--- src/rtl/program_ctrl.sv ---
// Front-panel run controller: synchronises and debounces start/stop buttons and
// sequences a timed program (IDLE/RUN/PAUSE/DONE) that gates the blinker enable.
module program_ctrl #(
  parameter int unsigned DEBOUNCE_CYCLES  = 500_000,
  parameter int unsigned RUN_CYCLES       = 250_000_000,
  parameter int unsigned DONE_HOLD_CYCLES = 50_000_000
) (
  input  logic       clk,
  input  logic       rst_n,
  input  logic       btn_start,
  input  logic       btn_stop,
  output logic       main_program,
  output logic [1:0] state,
  output logic       done
);

  localparam int unsigned CNT_W     = 32;
  localparam int unsigned NUM_BTN   = 2;
  localparam int unsigned BTN_START = 0;
  localparam int unsigned BTN_STOP  = 1;

  typedef enum logic [1:0] {
    ST_IDLE  = 2'd0,
    ST_RUN   = 2'd1,
    ST_PAUSE = 2'd2,
    ST_DONE  = 2'd3
  } state_t;

  logic [NUM_BTN-1:0]            btn_raw;
  logic [NUM_BTN-1:0]            s1;
  logic [NUM_BTN-1:0]            s2;
  logic [NUM_BTN-1:0]            deb;
  logic [NUM_BTN-1:0]            deb_d;
  logic [NUM_BTN-1:0][CNT_W-1:0] cnt;
  logic [NUM_BTN-1:0]            press_c;
  logic                          start_evt_c;
  logic                          stop_evt_c;

  state_t           state_q;
  state_t           state_d;
  logic [CNT_W-1:0] run_cnt;
  logic [CNT_W-1:0] run_cnt_d;
  logic [CNT_W-1:0] hold_cnt;
  logic [CNT_W-1:0] hold_cnt_d;

  assign btn_raw = {btn_stop, btn_start};

  // Per-button 2-flop synchroniser and stable-level debouncer
  always_ff @(posedge clk or negedge rst_n) begin
    if (!rst_n) begin
      s1    <= '0;
      s2    <= '0;
      deb   <= '0;
      deb_d <= '0;
      cnt   <= '0;
    end else begin
      s1    <= btn_raw;
      s2    <= s1;
      deb_d <= deb;
      for (int unsigned i = 0; i < NUM_BTN; i++) begin
        if (s2[i] == deb[i]) begin
          cnt[i] <= '0;
        end else if (cnt[i] == CNT_W'(DEBOUNCE_CYCLES - 1)) begin
          deb[i] <= s2[i];
          cnt[i] <= '0;
        end else begin
          cnt[i] <= cnt[i] + CNT_W'(1);
        end
      end
    end
  end

  // Rising-level press pulses; stop overrides a coincident start
  assign press_c     = deb & ~deb_d;
  assign stop_evt_c  = press_c[BTN_STOP];
  assign start_evt_c = press_c[BTN_START] & ~press_c[BTN_STOP];

  // run_cnt counts RUN cycles consumed, so the pausing RUN cycle is counted too
  always_comb begin
    state_d    = state_q;
    run_cnt_d  = run_cnt;
    hold_cnt_d = hold_cnt;
    case (state_q)
      ST_IDLE: begin
        if (start_evt_c) begin
          state_d   = ST_RUN;
          run_cnt_d = '0;
        end
      end
      ST_RUN: begin
        if (stop_evt_c) begin
          state_d   = ST_PAUSE;
          run_cnt_d = run_cnt + CNT_W'(1);
        end else if (run_cnt == CNT_W'(RUN_CYCLES - 1)) begin
          state_d    = ST_DONE;
          hold_cnt_d = '0;
        end else begin
          run_cnt_d = run_cnt + CNT_W'(1);
        end
      end
      ST_PAUSE: begin
        if (stop_evt_c) begin
          state_d   = ST_IDLE;
          run_cnt_d = '0;
        end else if (start_evt_c) begin
          // A pause on the very last RUN cycle leaves no budget to resume with
          state_d    = (run_cnt == CNT_W'(RUN_CYCLES)) ? ST_DONE : ST_RUN;
          hold_cnt_d = '0;
        end
      end
      ST_DONE: begin
        if (hold_cnt == CNT_W'(DONE_HOLD_CYCLES - 1)) begin
          state_d    = ST_IDLE;
          hold_cnt_d = '0;
        end else begin
          hold_cnt_d = hold_cnt + CNT_W'(1);
        end
      end
      default: state_d = ST_IDLE;
    endcase
  end

  always_ff @(posedge clk or negedge rst_n) begin
    if (!rst_n) begin
      state_q      <= ST_IDLE;
      run_cnt      <= '0;
      hold_cnt     <= '0;
      main_program <= 1'b0;
      done         <= 1'b0;
    end else begin
      state_q      <= state_d;
      run_cnt      <= run_cnt_d;
      hold_cnt     <= hold_cnt_d;
      main_program <= (state_d == ST_RUN);
      done         <= (state_d == ST_DONE) && (state_q != ST_DONE);
    end
  end

  assign state = state_q;

endmodule
--- config.mk ---
export PLATFORM = ihp-sg13g2
export DESIGN_NAME = program_ctrl
export DESIGN_NICKNAME = d
export VERILOG_FILES = /design/src/rtl/program_ctrl.sv
export SDC_FILE = /design/constraint.sdc
export NUM_CORES = 1
export LEC_CHECK = 0
export BUFFER_PORTS_ARGS = -buffer_cell sg13g2_buf_2
export CORE_MARGIN = 24
export CORE_UTILIZATION = 50
export DETAILED_ROUTE_END_ITERATION = 7
export PLACE_DENSITY = 0.68
export RECOVER_POWER = 100
export SETUP_SLACK_MARGIN = 0.1
export SYNTH_ARGS = -nofsm -noshare
export SYNTH_HDL_FRONTEND = slang
export SYNTH_SLANG_ARGS = --single-unit
export TNS_END_PERCENT = 30
--- constraint.sdc ---
create_clock -name clk -period 3.2 [get_ports clk]
set_input_delay 0.16 -clock clk [delete_from_list [all_inputs] [get_ports clk]]
set_output_delay 0.16 -clock clk [all_outputs]
set_load 0.02 [all_outputs]
After elaboration in Yosys (flattened, before gate mapping):

Cells that the tools add are included.

* multiplexer cells: 22
* reduce and logical (&&, ||, !) cells: 8
* bitwise gates (word level): 6
* add/subtract/negate cells: 4
* equality and inequality tests: 20

Operators by type and width (number)
* $mux W32: 12
* $pmux W32 S3: 2
* $add A32 B1 Y32 const B: 4
* $eq A32 B19 Y1 const B: 2
* $eq A32 B28 Y1 const B: 2
* $eq A32 B26 Y1 const B: 1
* $mux W2: 7
* $ne A2 B2 Y1 const B: 7
* $pmux W2 S4: 1
* $eq A2 B2 Y1 const B: 3
* $reduce_bool A3 Y1: 2
* $reduce_and A5 Y1: 1
* $eq A2 B1 Y1 const B: 2
* $reduce_and A2 Y1: 2
* $reduce_and A4 Y1: 1
* $ne A3 B3 Y1 const B: 1
* $not A1 Y1: 3
* $and A2 B2 Y2: 1
* $eq A1 B1 Y1: 2
* $logic_not A2 Y1: 1
* $not A2 Y2: 1
* $and A1 B1 Y1: 1
* $logic_and A1 B1 Y1: 1

* bits in registers: 140

Logic depth before layout (Yosys ltp):

* depth in word-level cells: 9
* gate-level depth with buffers: 9
* gate-level depth less buffers: 5

Worst setup path after synthesis:

OpenSTA, ideal clock, no wires.

* kind: flip-flop to flip-flop
* start: register run_cnt[20]
* end: register run_cnt[31]
* required time: 3.073 ns
* library setup time: 0.127 ns
* arrival: 1.158 ns
* cell stages (with the launch flop): 9
* buffers on the path: 3
* slack: 1.915 ns
* path through: dfrbpq_1 > buf_2 > or4_1 > nor4_2 > and4_1 > buf_4 > nor2_2 > buf_4 > o21ai_1

* cells in the longest elaborated chain, start to end: 4
* elaborated cells between the ends (all ways): 7
* those cells by class: add/sub (1); eq/ne (2); mux (3); reduce/logical (1)

Ends and longest elaborated chain
* start, declared: line 41 `logic [CNT_W-1:0] run_cnt;`
* start signal, assigned: line 132 `run_cnt <= run_cnt_d;`
* $add A32 B1 Y32: line 93, 98
* $mux W32: line 94 `end else if (run_cnt == CNT_W'(RUN_CYCLES - 1)) begin`
* $mux W32: line 91 `if (stop_evt_c) begin`
* $pmux W32 S3: line 83 `case (state_q)`

Several ways; a longest one is shown, not always the timed one. The select of a mux whose other input is x is not followed.
A chain may end at the register's enable or synchronous reset.

Worst setup path after layout:

* start: register run_cnt[20]
* end: register hold_cnt[24]

* cells in the longest elaborated chain, start to end: 3

Ends and longest elaborated chain
* $eq A32 B28 Y1: line 94
* $ne A2 B2 Y1 (no source line)
* $reduce_and A5 Y1 (no source line)
* end signal, assigned: line 133 `hold_cnt <= hold_cnt_d;`
* end, declared: line 43 `logic [CNT_W-1:0] hold_cnt;`

No other way between the ends.

==> summary.md <==
| Metric | Value |
|---|---|
| Outcome | `finished, violations left` |
| Failing checks | `fanout limit` |
| Buffers added on ports | `7` |
| Synth unique cells | `29` |
| Launching point of the worst reg2reg path | `run_cnt[20]$_DFFE_PN0P_` |
| Synthesized Nets | `935` |
| Post-CTS sizing | `0` |
| Fin. Hold Viols | `0` |
| Clk Latency, worst-skew pair | `0.38 ns` |
| Starting Density | `51.3%` |
| Max_slew headroom | `82.6%` |
| Worst reg2reg setup slack | `1.44 ns` |
| Register bit total from synthesis | `140` |
| Sw Share | `14.8%` |
| Hold Crit Class | `in2async` |
| Startpoint Class | `flop` |
| Drt total wl | `23,800 µm` |
| Sink Count | `140` |
| Post-CTS Setup Repair Bufs | `0` |
| DP Area | `14,400 µm²` |
| Cts bufs inserted | `49` |
| Cell Area, Synth | `14,500 µm²` |
| Core area | `28,300 µm²` |
| Die Span Y | `219 µm` |
| P&R area growth vs syn | `9.81%` |
| Largest net degree at the start of global routing | `17` |
| Main area contributors after synthesis | `dfrbpq_1 47%, nor2_1 5.1%, nand3_1 5.0%` |
| Layout cell share with drive strength beyond 1 | `5.70%` |
| Total net switching power | `0.672 mW` |
| Drt first-iter violations | `403` |
| Post-layout util | `56.3%` |
| R2r endpoint | `hold_cnt[24]$_DFFE_PN0P_` |
| Leakage | `857 nW` |
| Synth Instances | `931` |
| Worst-margin pin slew | `0.437 ns` |
| Crit-path max FO | `8` |
| Die W | `219 µm` |
| Hold slack | `0.176 ns` |
| Total number of vias | `6,601` |
| Clk root buf | `buf_8` |
| CP arrival | `1.99 ns` |
| Fin. max-slew vios | `0` |
| Placer Congestion | `0.458` |
| Combinational share of power | `1.1%` |
| TNS Setup | `0 ns` |
| Initial antenna violation count | `0` |
| Worst Path Buf+Inv | `1` |
| Register area share after synthesis | `47.2%` |
| Pins over their fanout limit | `1` |
| CTS H-Tree Depth | `5` |
| Die area | `47,700 µm²` |
| Pre-antenna DRT Iters | `4` |
| Metal3 wire len | `10,600 µm` |
| Seq pwr share | `52.3%` |
| Final setup viols | `0` |
| Crit path max-delay family | `simple AND/OR/NAND/NOR gates` |
| Vias per cell | `6.72` |
| Tapcells | `0` |
| Required time worst endpoint | `3.43 ns` |
| Final Cycle Share | `55.0%` |
| Slowest stage delay, CP | `0.35 ns` |
| Global-route usage over all layers | `6.79%` |
| Synth top area share | `47.2%` |
| Avg Inst Size Synth | `15.6 µm²` |
| Max Used Layer | `Metal5` |
| Vias in the first global route | `6,586` |
| Ys Warns | `1` |
| First-pass GRT wire length | `39,400 µm` |
| CP cell instances | `or4_1, nor4_1, nand4_1, nand2_1, buf_1, a22oi_1` |
| # IOs | `8` |
| Ant. Diodes | `0` |
| Max-cap check violation count | `0` |
| Post-route Metal2 wirelength | `12,600 µm` |
| Max Clk Rate | `568 MHz` |
| P_int | `3.88 mW` |
| WL per Instance | `24.2 µm` |
| P per Cell Area | `285 nW/µm²` |
| Metal4 Wirelength | `537 µm` |
| Post-DP HPWL | `17,000 µm` |
| Post-synth top area cell | `dfrbpq_1` |
| Congestion Overflow GR | `0` |
| Slowest stage cell, crit path | `nor4_1` |
| R2r worst-path depth | `6` |
| # rows | `44` |
| Post-layout minimum cycle time | `1.76 ns` |
| RSZ-0062 raised after global routing | `false` |
| Design area | `16,000 µm²` |
| Clock Skews | `0.0125 ns` |
| Setup Crit Path Kind | `reg2reg` |
| Clk buf depth | `3` |
| Clock slew at reported path FFs | `0.02 ns` |
| Crit. End Element | `flop` |
| Final #Nets | `977` |
| VDD IR max | `4.82 mV` |
| Clock Power Share | `46.6%` |
| Antenna-violating nets left | `0` |
| Post-route DRC violation count | `0` |
| CTS tree | `done` |
==> timing repair <==
action                                  CTS  global route
endpoints found under the setup margin    0             0
hold endpoints to repair                  2             0
hold buffers                              2             0
==> worst max-delay path by stage <==
stage | cells after the start | from | slack, ns | end
floorplan | 8 | run_cnt[20]$_DFFE_PN0P_ | 1.92 | run_cnt[31]$_DFFE_PN0P_
global placement | 6 | cnt[0]$_DFF_PN0_ | 1.61 | cnt[21]$_DFF_PN0_
detailed placement | 6 | cnt[0]$_DFF_PN0_ | 1.55 | cnt[21]$_DFF_PN0_
CTS | 6 | cnt[0]$_DFF_PN0_ | 1.53 | cnt[21]$_DFF_PN0_
global route | 6 | run_cnt[20]$_DFFE_PN0P_ | 1.32 | hold_cnt[24]$_DFFE_PN0P_
finish | 6 | run_cnt[20]$_DFFE_PN0P_ | 1.44 | hold_cnt[24]$_DFFE_PN0P_
==> cells in the mapped netlist (all sizes together) <==
cell type  instances
a21o              11
a21oi             42
a22oi             22
and2              29
and3              10
and4              16
buf               86
dfrbpq           140
inv               44
mux2              15
nand2             52
nand2b            12
nand3             80
nand3b             3
nand4             64
nor2             103
nor2b             11
nor3              23
nor4              42
o21ai             40
or2                8
or3               12
or4               11
xnor2             28
xor2              27
==> final cells by class <==
class,instances,area (µm²)
fill,1526,12400
sequential,140,6860
clock buffer,49,1500
inverter,44,240
clock inverter,12,65.3
multi-input combinational,661,6720
timing repair buffer,77,581
==> kinds of logic after synthesis <==
family	Yosys count	synth area share, %
XOR/XNOR	55	5.49
multiplexers	15	1.87
AO/OA/AOI/OAI	115	7.72
AND/OR/NAND/NOR	476	31.4
flip-flops	140	47.2
buffers and inverters	130	6.38
==> power by group through the flow <==
stage	logic (mW)	registers (mW)	clock network, mW
2_1_floorplan	0.0160	2.40	0
5_1_grt	0.0548	2.38	2.23
6_report	0.0479	2.38	2.12
4_1_cts	0.0497	2.38	2.15
3_5_place_dp	0.0477	2.40	0
3_3_place_gp	0.0473	2.40	0
==> metrics by stage <==
step           std cells  total power [mW]  setup slack, ns
2_1_floorplan        931              2.42             1.92
3_3_place_gp         920              2.45             1.61
3_5_place_dp         920              2.45             1.55
4_1_cts              983              4.58             1.53
5_1_grt              983              4.67             1.32
6_report             983              4.55             1.44
==> metal layers <==
metal,track usage (%),up-vias
Metal5,0,-
Metal4,0,2
Metal3,11.0,123
Metal2,16.7,2996
Metal1,-,3480
==> cell usage in the layout, fill, tap and decap left out, drive strengths merged, types with 29 or more instances in the layout <==
| cell type | netlist | routed |
|---|---|---|
| dfrbpq | 140 | 140 |
| buf | 86 | 124 |
| nor2 | 103 | 103 |
| nand3 | 80 | 80 |
| nand4 | 64 | 64 |
| inv | 44 | 56 |
| nand2 | 52 | 52 |
| a21oi | 42 | 42 |
| nor4 | 42 | 42 |
| o21ai | 40 | 40 |
| and2 | 29 | 29 |
==> state kept, by name, indices dropped and copies added, names as in the netlist <==
signal        cells
cnt              64
hold_cnt         32
run_cnt          32
deb               2
deb_d             2
s1                2
s2                2
state             2
done              1
main_program      1
Note: power is estimated with default switching activity, not from simulation.
